### config.mk
export PLATFORM = ihp-sg13g2
export DESIGN_NAME = writeback_stage
export DESIGN_NICKNAME = d
export VERILOG_FILES = /design/src/rtl/writeback_stage.sv
export SDC_FILE = /design/constraint.sdc
export NUM_CORES = 1
export LEC_CHECK = 0
export BUFFER_PORTS_ARGS = -buffer_cell sg13g2_buf_2
export CAP_MARGIN = 20
export CORE_MARGIN = 20
export CORE_UTILIZATION = 25
export CTS_CLUSTER_SIZE = 5
export DETAILED_ROUTE_END_ITERATION = 8
export PLACE_DENSITY = 0.47
export SYNTH_ARGS = -nofsm -noshare
export SYNTH_HDL_FRONTEND = slang
export SYNTH_SLANG_ARGS = --single-unit
### constraint.sdc
create_clock -name clk -period 3.7 [get_ports clk]
set_input_delay 0.555 -clock clk [delete_from_list [all_inputs] [get_ports clk]]
set_output_delay 0.555 -clock clk [all_outputs]
set_load 0.02 [all_outputs]
### src/rtl/writeback_stage.sv
// MEM/WB pipeline boundary: registers memory-stage results, extracts and extends
// loads, flags misaligned/illegal loads, qualifies the register-file write and counts retirements.
module writeback_stage #(
   parameter int XLEN   = 32,
   parameter int REG_AW = 5,
   parameter int CNT_W  = 64
) (
   input  logic              clk,
   input  logic              rst,
   input  logic              ValidM,
   input  logic              StallW,
   input  logic              FlushW,
   input  logic              RegWriteM,
   input  logic [1:0]        ResultSrcM,
   input  logic [2:0]        LoadTypeM,
   input  logic [REG_AW-1:0] RdM,
   input  logic [XLEN-1:0]   ALU_ResultM,
   input  logic [XLEN-1:0]   ReadDataM,
   input  logic [XLEN-1:0]   PCPlus4M,
   input  logic [XLEN-1:0]   ImmExtM,
   output logic              ValidW,
   output logic              RegWriteW,
   output logic [REG_AW-1:0] RdW,
   output logic [XLEN-1:0]   ResultW,
   output logic              LoadFaultW,
   output logic [CNT_W-1:0]  RetireCount
);

   logic              vld_p0;
   logic              regwrite_p0;
   logic [1:0]        src_p0;
   logic [2:0]        ltype_p0;
   logic [REG_AW-1:0] rd_p0;
   logic [XLEN-1:0]   alu_p0;
   logic [XLEN-1:0]   rdata_p0;
   logic [XLEN-1:0]   pc4_p0;
   logic [XLEN-1:0]   imm_p0;
   logic [CNT_W-1:0]  retire_cnt;
   logic [1:0]        off_w;
   logic [XLEN-1:0]   load_data_w;

   function automatic logic [XLEN-1:0] load_extract(input logic [2:0]      lt,
                                                    input logic [1:0]      off,
                                                    input logic [XLEN-1:0] word);
      logic signed [7:0]      b;
      logic signed [15:0]     h;
      logic signed [XLEN-1:0] ext;
      b   = word[8*off +: 8];
      h   = word[16*off[1] +: 16];
      ext = word;
      case (lt)
         3'b000:  ext = b;
         3'b100:  ext = {{(XLEN-8){1'b0}}, b};
         3'b001:  ext = h;
         3'b101:  ext = {{(XLEN-16){1'b0}}, h};
         default: ext = word;
      endcase
      return ext;
   endfunction

   // Halfwords need even offsets, words need zero offset; 011/110/111 are not RV32I loads.
   function automatic logic load_bad(input logic [2:0] lt, input logic [1:0] off);
      logic bad;
      case (lt)
         3'b001, 3'b101:         bad = off[0];
         3'b010:                 bad = (off != 2'b00);
         3'b011, 3'b110, 3'b111: bad = 1'b1;
         default:                bad = 1'b0;
      endcase
      return bad;
   endfunction

   // M -> W boundary; retirement is counted as the current WB instruction leaves.
   always_ff @(posedge clk) begin
      if (!rst) begin
         vld_p0      <= 1'b0;
         regwrite_p0 <= 1'b0;
         src_p0      <= '0;
         ltype_p0    <= '0;
         rd_p0       <= '0;
         alu_p0      <= '0;
         rdata_p0    <= '0;
         pc4_p0      <= '0;
         imm_p0      <= '0;
         retire_cnt  <= '0;
      end else if (!StallW) begin
         vld_p0      <= ValidM & ~FlushW;
         regwrite_p0 <= RegWriteM;
         src_p0      <= ResultSrcM;
         ltype_p0    <= LoadTypeM;
         rd_p0       <= RdM;
         alu_p0      <= ALU_ResultM;
         rdata_p0    <= ReadDataM;
         pc4_p0      <= PCPlus4M;
         imm_p0      <= ImmExtM;
         if (vld_p0 && !LoadFaultW)
            retire_cnt <= retire_cnt + CNT_W'(1);
      end
   end

   assign off_w       = alu_p0[1:0];
   assign load_data_w = load_extract(ltype_p0, off_w, rdata_p0);

   always_comb begin
      ResultW = alu_p0;
      case (src_p0)
         2'b00: ResultW = alu_p0;
         2'b01: ResultW = load_data_w;
         2'b10: ResultW = pc4_p0;
         2'b11: ResultW = imm_p0;
         default: ResultW = alu_p0;
      endcase
   end

   assign LoadFaultW  = vld_p0 & (src_p0 == 2'b01) & load_bad(ltype_p0, off_w);
   assign RegWriteW   = vld_p0 & regwrite_p0 & ~LoadFaultW & (rd_p0 != '0);
   assign ValidW      = vld_p0;
   assign RdW         = rd_p0;
   assign RetireCount = retire_cnt;

endmodule

### ihp-sg13g2_excerpts/config.mk
# Excerpt of ihp-sg13g2/config.mk
# A value set with ?= is a default, which the design's own settings replace.
export DONT_USE_CELLS += \
sg13g2_lgcp_1 \
sg13g2_sighold \
sg13g2_slgcp_1 \
sg13g2_dfrbp_2
export IO_PLACER_V ?= Metal2
export IO_PLACER_H ?= Metal3
export CORE_MARGIN ?= 17.5
export PLACE_DENSITY ?= 0.65
export MIN_ROUTING_LAYER    ?= Metal2
export MAX_ROUTING_LAYER    ?= Metal5
### ihp-sg13g2_excerpts/tech.lef
# Excerpt of ihp-sg13g2/lef/sg13g2_tech.lef
LAYER Metal1
  TYPE ROUTING ;
  DIRECTION HORIZONTAL ;
  PITCH 0.42 ;
  WIDTH 0.16 ;
END Metal1
LAYER Metal2
  TYPE ROUTING ;
  DIRECTION VERTICAL ;
  PITCH 0.48 ;
  WIDTH 0.20 ;
END Metal2
LAYER Metal3
  TYPE ROUTING ;
  DIRECTION HORIZONTAL ;
  PITCH 0.42 ;
  WIDTH 0.20 ;
END Metal3
LAYER Metal4
  TYPE ROUTING ;
  DIRECTION VERTICAL ;
  PITCH 0.48 ;
  WIDTH 0.20 ;
END Metal4
LAYER Metal5
  TYPE ROUTING ;
  DIRECTION HORIZONTAL ;
  PITCH 0.42 ;
  WIDTH 0.20 ;
END Metal5
# Excerpt of ihp-sg13g2/lef/sg13g2_stdcell.lef
SITE CoreSite
  CLASS CORE ;
  SIZE 0.48 BY 3.78 ;
END CoreSite
### ihp-sg13g2_excerpts/setRC.tcl
# Excerpt of ihp-sg13g2/setRC.tcl
# Resistance in kohm and capacitance in pF, per um of wire. Final timing uses extracted values instead.
set_layer_rc -layer Metal2 -resistance 2.53519E-03 -capacitance 1.69121E-04
set_layer_rc -layer Metal3 -resistance 1.54329E-03 -capacitance 1.82832E-04
set_layer_rc -layer Metal4 -resistance 6.31424E-04 -capacitance 1.66454E-04
set_layer_rc -layer Metal5 -resistance 6.84051E-04 -capacitance 8.57431E-05
set_wire_rc -signal -resistance 2.07259E-03 -capacitance 1.73072E-04
set_wire_rc -clock -resistance 2.48603E-03 -capacitance 1.44812E-04
### ihp-sg13g2_excerpts/cells.lib
/* Parts of the Liberty data used for synthesis and timing (excerpt, values as in the source). It
   holds, for a selection of cell families, the type with the most total area after synthesis of the
   first run. Some cells of the worst setup path after synthesis of the first run are included. Some
   of that path's arcs have their delay table, in full. Of an arc's conditions, only those that set
   its delay on the path are kept. Everything else is left out. */
/* ihp-sg13g2/lib/sg13g2_stdcell_typ_1p20V_25C.lib */
library (sg13g2_stdcell_typ_1p20V_25C) {
  delay_model : table_lookup;
  capacitive_load_unit (1,pf);
  leakage_power_unit : "1pW";
  time_unit : "1ns";
  voltage_unit : "1V";
  nom_temperature : 25;
  nom_voltage : 1.2;
  operating_conditions (sg13g2_stdcell_typ_1p20V_25C) {
    process : 1;
    temperature : 25;
    voltage : 1.2;
  }
  lu_table_template (TIMING_DELAY_7x7ds1) {
    variable_1 : input_net_transition;
    variable_2 : total_output_net_capacitance;
  }
  cell (sg13g2_a21oi_1) {
    area : 9.072;
    cell_leakage_power : 114.477;
    pin (Y) {
      direction : "output";
      function : "!((A1*A2)+B1)";
    }
    pin (A1) {
      direction : "input";
      capacitance : 0.00301392;
    }
    pin (A2) {
      direction : "input";
      capacitance : 0.00304949;
    }
    pin (B1) {
      direction : "input";
      capacitance : 0.00287829;
    }
  }
  cell (sg13g2_a221oi_1) {
    area : 14.5152;
    pin (Y) {
      direction : "output";
      function : "!((A1*A2)+(B1*B2)+C1)";
      timing () {
        related_pin : "B1";
        timing_sense : negative_unate;
        timing_type : combinational;
        when : "(A1 * !A2 * B2 * !C1)";
        cell_rise (TIMING_DELAY_7x7ds1) {
          index_1 ("0.0186, 0.0966, 0.174, 0.3294, 0.6408, 1.263, 2.5074");
          index_2 ("0.001, 0.0234, 0.039, 0.0648, 0.108, 0.18, 0.3");
          values ( \
            "0.0954356, 0.296232, 0.433787, 0.660945, 1.04095, 1.67418, 2.72955", \
            "0.122105, 0.32595, 0.464102, 0.691878, 1.0722, 1.70558, 2.76193", \
            "0.141586, 0.351917, 0.490416, 0.718543, 1.0994, 1.73289, 2.78956", \
            "0.169938, 0.40228, 0.54362, 0.772564, 1.15366, 1.78748, 2.84372", \
            "0.207464, 0.48954, 0.64349, 0.881386, 1.26593, 1.90095, 2.95675", \
            "0.254606, 0.618826, 0.801697, 1.06937, 1.4767, 2.12261, 3.17955", \
            "0.323366, 0.80188, 1.03714, 1.36095, 1.83484, 2.5348, 3.6255" \
          );
        }
      }
    }
    pin (A1) {
      direction : "input";
      capacitance : 0.00296655;
    }
    pin (A2) {
      direction : "input";
      capacitance : 0.00300247;
    }
    pin (B1) {
      direction : "input";
      capacitance : 0.00292453;
    }
    pin (B2) {
      direction : "input";
      capacitance : 0.00302059;
    }
    pin (C1) {
      direction : "input";
      capacitance : 0.0028559;
    }
  }
  cell (sg13g2_buf_4) {
    area : 14.5152;
    pin (X) {
      direction : "output";
      function : "A";
      timing () {
        related_pin : "A";
        timing_sense : positive_unate;
        timing_type : combinational;
        cell_fall (TIMING_DELAY_7x7ds1) {
          index_1 ("0.0186, 0.0966, 0.174, 0.3294, 0.6408, 1.263, 2.5074");
          index_2 ("0.001, 0.0936, 0.156, 0.2592, 0.432, 0.72, 1.2");
          values ( \
            "0.0624446, 0.126646, 0.162059, 0.219971, 0.3164, 0.47678, 0.744084", \
            "0.0998451, 0.165055, 0.200625, 0.258456, 0.354944, 0.515315, 0.782426", \
            "0.124525, 0.191821, 0.227359, 0.285247, 0.381483, 0.541902, 0.809068", \
            "0.159644, 0.231784, 0.267445, 0.325087, 0.421314, 0.581694, 0.848629", \
            "0.206049, 0.287523, 0.324136, 0.381138, 0.476863, 0.636349, 0.903047", \
            "0.260422, 0.356317, 0.393672, 0.451581, 0.546171, 0.704788, 0.970741", \
            "0.316414, 0.433542, 0.476436, 0.536923, 0.632485, 0.792146, 1.05667" \
          );
        }
      }
    }
    pin (A) {
      direction : "input";
      capacitance : 0.00370215;
    }
  }
  cell (sg13g2_dfrbpq_1) {
    area : 48.9888;
    cell_leakage_power : 510.516;
    pin (Q) {
      direction : "output";
      function : "IQ";
      timing () {
        related_pin : "CLK";
        timing_sense : non_unate;
        timing_type : rising_edge;
        cell_fall (TIMING_DELAY_7x7ds1) {
          index_1 ("0.0186, 0.0966, 0.174, 0.3294, 0.6408, 1.263, 2.5074");
          index_2 ("0.001, 0.0234, 0.039, 0.0648, 0.108, 0.18, 0.3");
          values ( \
            "0.154285, 0.209118, 0.243731, 0.300859, 0.396453, 0.555453, 0.820278", \
            "0.191894, 0.246853, 0.281603, 0.338701, 0.434144, 0.593605, 0.857955", \
            "0.217177, 0.272107, 0.306819, 0.363899, 0.459339, 0.618299, 0.883161", \
            "0.253708, 0.308658, 0.343414, 0.400468, 0.495945, 0.654813, 0.919667", \
            "0.304544, 0.359502, 0.394272, 0.451322, 0.546755, 0.705678, 0.97054", \
            "0.373717, 0.428682, 0.463415, 0.520528, 0.615938, 0.774976, 1.03977", \
            "0.460282, 0.51517, 0.549932, 0.607023, 0.702482, 0.861511, 1.12629" \
          );
        }
      }
    }
    pin (CLK) {
      direction : "input";
      capacitance : 0.00276968;
    }
    pin (D) {
      direction : "input";
      capacitance : 0.00141962;
    }
    pin (RESET_B) {
      direction : "input";
      capacitance : 0.00508666;
    }
    ff (IQ,IQN) {
      clear : "RESET_B'";
      clocked_on : "CLK";
      next_state : "D";
    }
  }
  cell (sg13g2_nand2_1) {
    area : 7.2576;
    cell_leakage_power : 81.2456;
    pin (Y) {
      direction : "output";
      function : "!(A*B)";
    }
    pin (A) {
      direction : "input";
      capacitance : 0.00288593;
    }
    pin (B) {
      direction : "input";
      capacitance : 0.00297812;
    }
  }
}
# Word-level counts from Yosys, hierarchy flattened

Cells that the tools add are included.

Register bits after elaboration: 204
Input port bits: 144
Output and inout bits: 104
Logic and storage cells: 44

$add $sub $neg: 1
Equality and inequality tests: 10
Shifts and indexed selects: 2
Muxes and demuxes: 3
Bitwise logic cells: 9
Reduce and logical (&&, ||, !) cells: 9

Operators by type and width:

| operator              | count |
|---|---|
| $pmux 32 s4           | 2 |
| $add 64x1->64 const B | 1 |
| $shiftx 32x6->16      | 1 |
| $shiftx 32x6->8       | 1 |
| $eq 3x3->1 const B    | 4 |
| $and 1x1->1           | 6 |
| $eq 3x2->1 const B    | 2 |
| $reduce_bool 5->1     | 1 |
| $eq 2x2->1 const B    | 2 |
| $eq 3x1->1 const B    | 1 |
| $logic_not 3->1       | 1 |
| $not 1->1             | 3 |
| $pmux 1 s3            | 1 |
| $reduce_or 3->1       | 1 |
| $eq 2x1->1 const B    | 1 |
| $logic_not 2->1       | 1 |
| $reduce_and 2->1      | 1 |
| $reduce_bool 2->1     | 1 |
| $reduce_or 2->1       | 1 |
| $logic_and 1x1->1     | 1 |
| $logic_not 1->1       | 1 |

# Logic depth before layout (Yosys ltp)

Gate-level depths: netlist of the first run.

Word-level depth: 7
Depth in mapped cells: 11
Depth with buffers taken out: 5

# Least setup slack after synthesis of the first run

OpenSTA, ideal clock, no wires.

Kind: register to output
Start: register alu_p0[1]
End: output ResultW[22]
Arrival time: 1229 ps
Required time: 3145 ps
Path slack: 1916 ps
Cell stages (with the launch flop): 10
Path through: dfrbpq_1 -> buf_4 -> mux2_1 -> nand2b_1 -> a221oi_1 -> buf_2 -> o21ai_1 -> buf_2 -> buf_4 -> a221oi_1

Longest elaborated chain between the ends: 3

RTL lines:

| what                                                | RTL line | source |
|---|---|---|
| start, declared                                     | 34       | `logic [XLEN-1:0] alu_p0;` |
| start signal, assigned                              | 92       | `alu_p0 <= ALU_ResultM;` |
| $shiftx 32x6->16 or $shiftx 32x6->8 (tied branches) | 49, 48   |  |
| $pmux 32 s4 *                                       | 51       | `case (lt)` |
| $pmux 32 s4 *                                       | 106      | `case (src_p0)` |
| end, declared                                       | 24       | `output logic [XLEN-1:0] ResultW,` |

Mark *: on every way between the ends. The rest lies on a longest branch, timed or not.

# Worst setup path in the final report of the first run

Start: register alu_p0[1]
End: output ResultW[21]

Same word-level chain as after synthesis.

# The excerpt's cells in the synthesized netlist of the first run

Instances and area:

| cell             | count | total area (um2) |
|---|---|---|
| dfrbpq_1         | 204   | 9993.7 |
| nand2_1          | 309   | 2242.6 |
| a21oi_1          | 226   | 2050.3 |
| a221oi_1         | 19    | 275.8 |
| buf_4            | 8     | 116.1 |
| other types (27) | 532   | 5235.9 |
| total            | 1298  | 19914.4 |

# Worst setup path after synthesis of the first run, arc by arc

OpenSTA, ideal clock, no wires.

Kind: register to output
Launch clock arrival: 0.0000 ns

Arcs:

| cell     | arc      | edge in and out | slew at the input (ns) | fanout | load capacitance (pF) | arc delay (ns) | output arrival (ns) |
|---|---|---|---|---|---|---|---|
| dfrbpq_1 | CLK -> Q | rise -> fall    | 0.0000                 | 1      | 0.0036                | 0.1515         | 0.1515 |
| buf_4    | A -> X   | fall -> fall    | 0.0218                 | 9      | 0.0278                | 0.0825         | 0.2341 |
| mux2_1   | S -> X   | fall -> rise    | 0.0359                 | 1      | 0.0031                | 0.1296         | 0.3637 |
| nand2b_1 | B -> Y   | rise -> fall    | 0.0344                 | 1      | 0.0029                | 0.0510         | 0.4146 |
| a221oi_1 | B1 -> Y  | fall -> rise    | 0.0338                 | 1      | 0.0027                | 0.1156         | 0.5302 |
| buf_2    | A -> X   | rise -> rise    | 0.1046                 | 10     | 0.0317                | 0.1438         | 0.6740 |
| o21ai_1  | A1 -> Y  | rise -> fall    | 0.0764                 | 1      | 0.0026                | 0.0734         | 0.7474 |
| buf_2    | A -> X   | fall -> fall    | 0.0457                 | 7      | 0.0215                | 0.1014         | 0.8488 |
| buf_4    | A -> X   | fall -> fall    | 0.0460                 | 10     | 0.0299                | 0.0957         | 0.9446 |
| a221oi_1 | A1 -> Y  | fall -> rise    | 0.0382                 | 1      | 0.0200                | 0.2845         | 1.2290 |

Arrival time: 1.2290 ns
Required time: 3.1450 ns
Path slack: 1.9160 ns

==> results of run 1 <==
synthesized netlist by cell type, drive strengths merged:
cell	instances	area, um^2
or4	7	102
or2	5	45.4
nand4	21	229
mux2	21	381
nor4	21	261
and3	6	76.2
a22oi	12	130
and4	5	72.6
inv	41	223
nor2b	6	54.4
nand2b	9	81.6
nor3	22	207
tiehi	1	7.26
a221oi	19	276
nand3	47	426
dfrbpq	204	9990
xnor2	25	363
a21oi	227	2060
nor2	38	276
buf	112	998
a21o	4	50.8
o21ai	77	699
or3	33	419
and2	26	236
nand2	309	2240
layout make-up:
class / instances / area, um^2
timing repair buffer: 386 / 3250
sequential: 204 / 9990
tie: 204 / 1480
fill: 5223 / 51500
clock inverter: 1 / 5.44
multi-input combinational: 940 / 8690
clock buffer: 57 / 2590
inverter: 41 / 223
tightest hold or removal path, delay by kind of cell, from the launching register on:
| kind | cells | cell delay, ps |
|---|---|---|
| and+or+nand+nor | 1 | 40 |
| AOI/OAI and AO/OA | 1 | 50 |
| DFF | 1 | 170 |
kinds of logic after synthesis:
logic type,count (synthesis)
XOR/XNOR,25
buffers and inverters,153
multiplexers,21
other,1
AND/OR/NAND/NOR,555
flip-flops,204
AO/OA/AOI/OAI,339
power groups by stage:
| stage | Sequential (W) | Combinational, W | Clock, W |
|---|---|---|---|
| floorplan | 0.00312 | 0.000220 | 0 |
| global placement | 0.00314 | 0.000397 | 0 |
| detailed placement | 0.00314 | 0.000397 | 0 |
| CTS | 0.00312 | 0.000399 | 0.00316 |
| global route | 0.00313 | 0.000444 | 0.00327 |
| finish | 0.00312 | 0.000395 | 0.00313 |
worst max-delay path by stage:
stage                          from          end  depth (start not counted)
after floorplan           alu_p0[1]  ResultW[22]                          9
after global placement    alu_p0[1]  ResultW[21]                          8
after detailed placement  alu_p0[1]  ResultW[17]                          8
after CTS                 alu_p0[1]  ResultW[17]                          8
after global routing      alu_p0[1]  ResultW[21]                          8
final                     alu_p0[1]  ResultW[21]                          8
layer usage:
layer / GRT usage (%) / wire [um] / share of wire [%] / vias up
Metal1: - / - / - / 5477
Metal2: 16.3 / 29000 / 51 / 4682
Metal3: 12.3 / 26900 / 47 / 117
Metal4: 0.156 / 893 / 1.6 / 0
Metal5: 0 / 0 / 0 / -
stage by stage:
stage	power, W	setup slack, ps
6_report	0.00664	1050
5_1_grt	0.00684	853
4_1_cts	0.00669	1000
3_5_place_dp	0.00354	1340
3_3_place_gp	0.00354	1430
2_1_floorplan	0.00334	1920
flip-flops by register name, summed over array words and instances, names as in the netlist:
signal       cells
RdW              5
RetireCount     64
ValidW           1
alu_p0          32
imm_p0          32
ltype_p0         3
pc4_p0          32
rdata_p0        32
regwrite_p0      1
src_p0           2
==> out/qor.csv, run 1 <==
stage,metric,value,unit
worst_setup_path,cp_max_fo,8,
die,num_io_pins,248,
cells_and_area,utilization,33.7,%
worst_setup_path,crit_arrival,2090,ps
worst_setup_path,crit_type,register to primary output,
worst_hold_path,hold-path-cell-count,2,
worst_setup_path,regToRegStartpoint,ltype_p0[1],
power_and_ir_drop,p_sw_share,17.8,%
detailed_routing,viasPerCell,5.61,
die,taps,0,
placed_design,dp.cells,1775,
timing,fin_skew,5.04,ps
detailed_routing,wirelength,56800,um
logic_synthesis,synth.distinct_cells,32,
global_route,overflow,0,
worst_setup_path,rr_worst_depth,11,
die,die_w,322,um
logic_synthesis,synth.cell_area,19900,um^2
worst_setup_path,start_kind,register,
cells_and_area,syn_to_final_growth,31.7,%
die,die_h,322,um
logic_synthesis,synthMuxAreaShare,1.91,%
cts,clk_pin_slew,20,ps
power_and_ir_drop,p_switching,0.00118,W
cells_and_area,nets,1971,
cts,ctsLongestPathBuffers,3,
global_route,antenna_found_initial,0,
cts,clock-sinks,204,
timing,maxSlewViolCount,0,
logic_synthesis,synth_area_per_cell,15.3,um^2
timing,fmax,378,MHz
logic_synthesis,synth_xor_area_share,1.82,%
logic_synthesis,ys_seq_elements,204,
detailed_routing,firstDrtPassIters,4,
global_route,grt_max_degree,9,
worst_setup_path,cp-end-kind,primary output,
power_and_ir_drop,ir_worst_vdd,0.0101,V
cts,post_cts_resized,0,
detailed_routing,first_iter_violations,468,
worst_setup_path,worst-path-buf-inv,3,
timing,fin_crit,2650,ps
power_and_ir_drop,pwr-share-seq,47.0,%
cells_and_area,diodes,0,
worst_hold_path,holdPathEnd,imm_p0[12],
global_route,grt_pass1_vias,11000,
cts,cts_hold_buf,0,
placed_design,gp_congestion,0.540,
worst_hold_path,hold_class,register to register,
power_and_ir_drop,p_leak,3330,nW
timing,fanout_violations,0,
cells_and_area,final_common_cell,nand2_1,
global_route,grt_pass1_wl,83200,um
power_and_ir_drop,power_frac_clock,47.1,%
detailed_routing,wl_per_cell,31.0,um
cts,cts_setup_buffers,0,
placed_design,hpwl,46500,um
timing,setup_viol,0,
status,status,"finished, final reports clean",
cts,clk_latency,270,ps
worst_hold_path,hp-start,imm_p0[12],
worst_setup_path,ff2ff_setup_slack,1590,ps
cts,clockRootBuffer,buf_16,
timing,hold_viol_final,0,
die,core_area,77700,um^2
logic_synthesis,syn_inst,1298,
timing,max_slew_margin,84.4,%
detailed_routing,ant_nets,0,
placed_design,io_buffers,247,
power_and_ir_drop,internal-power,0.00546,W
logic_synthesis,synth_comb_area_leader,simple AND/OR/NAND/NOR gates,
timing,fin_hold_ws,297,ps
power_and_ir_drop,power_density,253,nW/um^2
cells_and_area,final_area,26200,um^2
detailed_routing,via_count,10300,
worst_setup_path,regToRegEndpoint,RetireCount[58],
logic_synthesis,synthSimpleGateAreaFrac,23.7,%
timing,rsz0062_at_grt,false,
cts,htree_num_levels,3,
logic_synthesis,synth_compound_area_share,16.2,%
die,initial_utilization,25.6,%
worst_setup_path,cp_cell_sequence,"buf_1, mux2_1, nand2b_1, a221oi_1, o21ai_1, buf_1, a221oi_1, buf_2",
cells_and_area,drive_above_1_share,16.9,%
timing,worst_pin_slew,392,ps
timing,finalSetupTns,0,ps
worst_setup_path,path_delay_family,compound AO/OA/AOI/OAI gates,
cts,cts_inserted_buffers,50,
global_route,grt_usage,7.09,%
worst_setup_path,slowest_delay,340,ps
worst_setup_path,crit_required,3140,ps
cells_and_area,final_cell_count_no_fill,1833,
die,rows,73,
power_and_ir_drop,pwr-share-comb,5.9,%
detailed_routing,drc,0,
timing,fin_crit_sh,71.5,%
run,cap_violations,0,
placed_design,dpl_cell_area,23600,um^2
cts,cts_tree,done,
worst_setup_path,cp_slowest_cell,a221oi_1,
cells_and_area,final_cell_mix,"nand2_1 (309), buf_2 (247), a21oi_1 (226)",
logic_synthesis,ys_warn_count,1,
die,dieArea,104000,um^2
logic_synthesis,ys_seq_area_share,50.2,%
(Power assumes the default switching activity.)
==> run 2, diff against run 1 <==
clock period = 2.6 ns   (was 3.7 ns; I/O delays follow)
==> run 2 against run 1 <==
  * Via count decreased by 0.27%
  * Register-to-register slack got worse by 860 ps
  * Cell area grew 0.24%
  * Largest power group is now sequential cells
  * Highest routed layer is now Metal5
==> out/qor.csv, run 2 (synthesis gave the netlist of run 1 again) <==
stage,metric,value,unit
cells_and_area,utilization,33.8,%
cells_and_area,drive_above_1_share,16.9,%
cts,clockRootBuffer,buf_16,
worst_setup_path,cp_max_fo,8,
worst_hold_path,hold-path-cell-count,2,
timing,fmax,440,MHz
global_route,grt_usage,7.03,%
global_route,overflow,0,
die,die_w,322,um
run,cap_violations,0,
global_route,grt_pass1_wl,82200,um
cts,cts_setup_buffers,0,
timing,finalWorstSetupSlack,325,ps
die,rows,73,
cts,ctsLongestPathBuffers,3,
detailed_routing,first_iter_violations,515,
global_route,grt_pass1_vias,11000,
detailed_routing,wl_per_cell,30.7,um
cts,htree_num_levels,3,
worst_hold_path,holdPathEnd,pc4_p0[23],
cells_and_area,final_common_cell,nand2_1,
detailed_routing,drc,0,
detailed_routing,ant_nets,0,
power_and_ir_drop,power_density,359,nW/um^2
worst_setup_path,regToRegEndpoint,RetireCount[5],
detailed_routing,firstDrtPassIters,5,
power_and_ir_drop,p_leak,3320,nW
worst_hold_path,hp-start,pc4_p0[23],
timing,fanout_violations,0,
cts,cts_hold_buf,0,
power_and_ir_drop,p_switching,0.00167,W
cts,clock-sinks,204,
power_and_ir_drop,p_sw_share,17.7,%
power_and_ir_drop,power_frac_clock,47.0,%
timing,max_slew_margin,82.3,%
timing,setup_viol,0,
worst_setup_path,crit_type,register to primary output,
worst_setup_path,cp-end-kind,primary output,
cells_and_area,multi_input_area,8690,um^2
power_and_ir_drop,pwr-share-seq,47.1,%
power_and_ir_drop,pwr-share-comb,6.0,%
die,taps,0,
power_and_ir_drop,internal-power,0.00777,W
worst_setup_path,crit_arrival,1880,ps
timing,worst_pin_slew,445,ps
die,dieArea,104000,um^2
detailed_routing,viasPerCell,5.57,
die,die_h,322,um
cts,cts_inserted_buffers,50,
placed_design,io_buffers,247,
cells_and_area,syn_to_final_growth,32.0,%
timing,rsz0062_at_grt,false,
worst_hold_path,hold_class,register to register,
timing,fin_hold_ws,294,ps
cells_and_area,nets,1979,
detailed_routing,wirelength,56500,um
cts,cts_tree,done,
cells_and_area,final_cell_mix,"nand2_1 (309), buf_2 (250), a21oi_1 (226)",
cells_and_area,largest_reg_flops,64,
power_and_ir_drop,power,0.00944,W
cells_and_area,seq_area,9990,um^2
die,num_io_pins,248,
timing,maxSlewViolCount,0,
die,core_area,77700,um^2
detailed_routing,via_count,10200,
worst_setup_path,ff2ff_setup_slack,730,ps
timing,fin_skew,6.35,ps
timing,fin_crit_sh,87.5,%
power_and_ir_drop,ir_worst_vdd,0.0122,V
global_route,antenna_found_initial,0,
status,status,"finished, final reports clean",
cts,clk_pin_slew,20,ps
cts,clk_latency,270,ps
timing,finalSetupTns,0,ps
placed_design,gp_congestion,0.542,
cells_and_area,fillers,5226,
worst_setup_path,regToRegStartpoint,alu_p0[1],
global_route,grt_max_degree,9,
placed_design,hpwl,46400,um
worst_setup_path,start_kind,register,
cts,post_cts_resized,0,
timing,hold_viol_final,0,
worst_setup_path,rr_worst_depth,9,
timing,fin_crit,2270,ps
placed_design,dp_slack,648,ps
cells_and_area,diodes,0,
die,initial_utilization,25.6,%
worst_setup_path,crit_required,2210,ps
==> run 2: cell types whose count changed in the layout (fill, tap and decap cells not counted), sizes merged <==
| cell | before | now |
|---|---|---|
| buf | 443 | 451 |
==> run 2: per-layer routing <==
metal | GRT usage, % | wire, um
Metal5 | 0 | 2
Metal4 | 0 | 988
Metal3 | 12.0 | 26600
Metal2 | 16.6 | 28900
==> run 2: critical path, cell delays in order (launching register included) <==
cell and delay, ps:
dfrbpq_1 170, buf_1 130, mux2_1 160, nand2b_1 60, a221oi_1 210, o21ai_1 240, buf_1 200, a221oi_1 270
buf_2 170
==> run 2: worst max path at each step <==
stage                        endpoint      start  depth (start not counted)
after floorplan           ResultW[22]  alu_p0[1]                          9
final                     ResultW[23]  alu_p0[1]                          8
after global placement    ResultW[23]  alu_p0[1]                          8
after detailed placement  ResultW[23]  alu_p0[1]                          8
after CTS                 ResultW[23]  alu_p0[1]                          8
after global routing      ResultW[23]  alu_p0[1]                          8
==> run 2: layout make-up <==
class                   count  area share, %
inverters                  41          0.849
multi-input cells         940           33.1
tie cells                 204           5.63
clock inverters             1         0.0207
flip-flops and latches    204           38.0
clock buffers              57           9.83
repair buffers            394           12.6
==> run 2: per-stage QoR <==
stage                     std cells  area (um^2)
final                          1841        26300
after global routing           1841        26300
after CTS                      1841        26300
after detailed placement       1783        23700
after global placement         1783        23700
after floorplan                1501        21400
==> run 2: power by group through the flow <==
stage | Clock [W] | Combinational (W) | Sequential (W)
5_1_grt | 0.00463 | 0.000635 | 0.00445
2_1_floorplan | 0 | 0.000314 | 0.00444
3_3_place_gp | 0 | 0.000567 | 0.00448
6_report | 0.00443 | 0.000564 | 0.00444
4_1_cts | 0.00450 | 0.000570 | 0.00444
3_5_place_dp | 0 | 0.000568 | 0.00447
==> run 3, diff against run 2 <==
clock period = 2.61 ns   (was 2.6 ns; I/O delays follow)
==> run 3 against run 2 <==
  * Register-to-register slack improved by 80 ps
  * Core utilization about the same
  * Critical path depth decreased by 1
  * Non-clock buffer count decreased by 2
  * Flip-flop and latch count unchanged
  * Power decreased by 0.19%
  * Clock power about the same
  * Die area unchanged
  * First-iteration DRC count increased by 4.5%
  * Global-route usage about the same
  * Via count increased by 1.5%
  * Critical path type unchanged
==> out/qor.csv, run 3 (synthesis gave the netlist of run 1 again) <==
stage,metric,value,unit
global_route,grt_usage,7.01,%
worst_setup_path,cp_max_fo,7,
die,taps,0,
cells_and_area,final_cell_mix,"nand2_1 (309), buf_2 (249), a21oi_1 (226)",
cells_and_area,largest_reg_flops,64,
die,dieArea,104000,um^2
worst_setup_path,rr_worst_depth,7,
cells_and_area,drive_above_1_share,16.9,%
global_route,grt_pass1_vias,11000,
timing,setup_viol,0,
die,initial_utilization,25.6,%
cts,clk_pin_slew,20,ps
power_and_ir_drop,pwr-share-comb,6.0,%
cells_and_area,diodes,0,
cells_and_area,nets,1977,
timing,fmax,429,MHz
power_and_ir_drop,p_leak,3330,nW
placed_design,hpwl,45800,um
global_route,grt_pass1_wl,82900,um
cts,cts_hold_buf,0,
die,num_io_pins,248,
detailed_routing,wirelength,56400,um
worst_setup_path,crit_top_cell,a221oi_1,
cts,post_cts_resized,0,
die,die_w,322,um
power_and_ir_drop,p_sw_share,17.8,%
power_and_ir_drop,ir_worst_vdd,0.0232,V
timing,fin_skew,12.7,ps
cells_and_area,final_common_cell,nand2_1,
global_route,antenna_found_initial,0,
power_and_ir_drop,power_density,359,nW/um^2
power_and_ir_drop,power_frac_clock,47.1,%
timing,max_slew_margin,81.3,%
cts,ctsLongestPathBuffers,3,
worst_setup_path,cp_cell_sequence,"nor2b_1, a22oi_1, a221oi_1, o21ai_1, buf_1, a221oi_1, buf_2",
detailed_routing,wl_per_cell,30.6,um
placed_design,dpl_cell_area,23700,um^2
timing,hold_viol_final,0,
worst_setup_path,crit_arrival,1940,ps
timing,worst_pin_slew,469,ps
cts,clk_latency,270,ps
detailed_routing,first_iter_violations,538,
timing,fin_crit,2330,ps
worst_setup_path,slowest_delay,330,ps
cells_and_area,final_area,26300,um^2
timing,fin_crit_sh,89.2,%
cts,cts_setup_buffers,0,
cts,clock-sinks,204,
detailed_routing,firstDrtPassIters,4,
cts,cts_inserted_buffers,50,
global_route,overflow,0,
cts,cts_tree,done,
status,status,"finished, final reports clean",
die,rows,73,
cts,clockRootBuffer,buf_16,
detailed_routing,drc,0,
detailed_routing,ant_nets,0,
detailed_routing,via_count,10400,
timing,finalSetupTns,0,ps
global_route,grt_max_degree,9,
detailed_routing,viasPerCell,5.66,
power_and_ir_drop,pwr-share-seq,46.9,%
placed_design,io_buffers,247,
timing,maxSlewViolCount,0,
timing,fanout_violations,0,
power_and_ir_drop,internal-power,0.00774,W
worst_hold_path,hold_class,register to register,
timing,fin_hold_ws,294,ps
cells_and_area,syn_to_final_growth,32.0,%
worst_setup_path,cp_slowest_cell,o21ai_1,
die,core_area,77700,um^2
worst_setup_path,crit_type,register to primary output,
worst_setup_path,start_kind,register,
die,die_h,322,um
cells_and_area,fillers,5208,
run,cap_violations,0,
worst_setup_path,crit_required,2220,ps
timing,rsz0062_at_grt,false,
cts,htree_num_levels,3,
worst_setup_path,cp-end-kind,primary output,
worst_hold_path,hold-path-cell-count,2,
placed_design,gp_congestion,0.540,
power_and_ir_drop,p_switching,0.00168,W
## run 3: cell count changes in the layout (fill, tap and decap cells not counted)
cell	delta
buf_1	-1
buf_2	-1
## run 3: per-stage QoR
stage	worst slack [ps]	util, %	cells	power, W
after floorplan	989	-	1501	0.00474
final	281	33.8	1839	0.00942
after global routing	137	33.8	1839	0.00970
after global placement	607	30.5	1781	0.00502
after detailed placement	588	30.5	1781	0.00502
after CTS	261	33.8	1839	0.00948
## run 3: cell type report
cell class,count,area [um^2],area share [%]
clock buffer,57,2590,9.84
multi-input combinational,940,8690,33.1
clock inverter,1,5.44,0.0207
timing repair buffer,392,3300,12.5
inverter,41,223,0.849
tie,204,1480,5.63
sequential,204,9990,38.0
## run 3: final timing paths
check	startpoint	to	slack, ps
setup / recovery	alu_p0[1]	ResultW[17]	280
hold / removal	imm_p0[5]	imm_p0[5]	290
hold reg to reg	imm_p0[5]	imm_p0[5]	290
setup reg to reg	RetireCount[1]	RetireCount[46]	810
## run 3: metal layers
| metal | track usage [%] | share of wire [%] | vias up | wire (um) |
|---|---|---|---|---|
| Metal1 | - | - | 5496 | - |
| Metal2 | 16.4 | 51 | 4761 | 28500 |
| Metal3 | 12.0 | 48 | 143 | 26900 |
| Metal4 | 0 | 1.6 | 0 | 890 |
| Metal5 | 0 | 0 | - | 0 |
## run 3: critical path: cells and delay by family (launching register included)
| family | cells | cell delay [ps] |
|---|---|---|
| flops | 1 | 220 |
| simple gates | 1 | 120 |
| buf+inv | 2 | 380 |
| compound gates | 4 | 940 |
## run 3: power by group through the flow
stage,Sequential [W],Clock [W],Combinational [W]
global placement,0.00445,0,0.000568
CTS,0.00442,0.00449,0.000570
detailed placement,0.00445,0,0.000567
finish,0.00442,0.00444,0.000565
floorplan,0.00443,0,0.000313
global route,0.00443,0.00463,0.000636
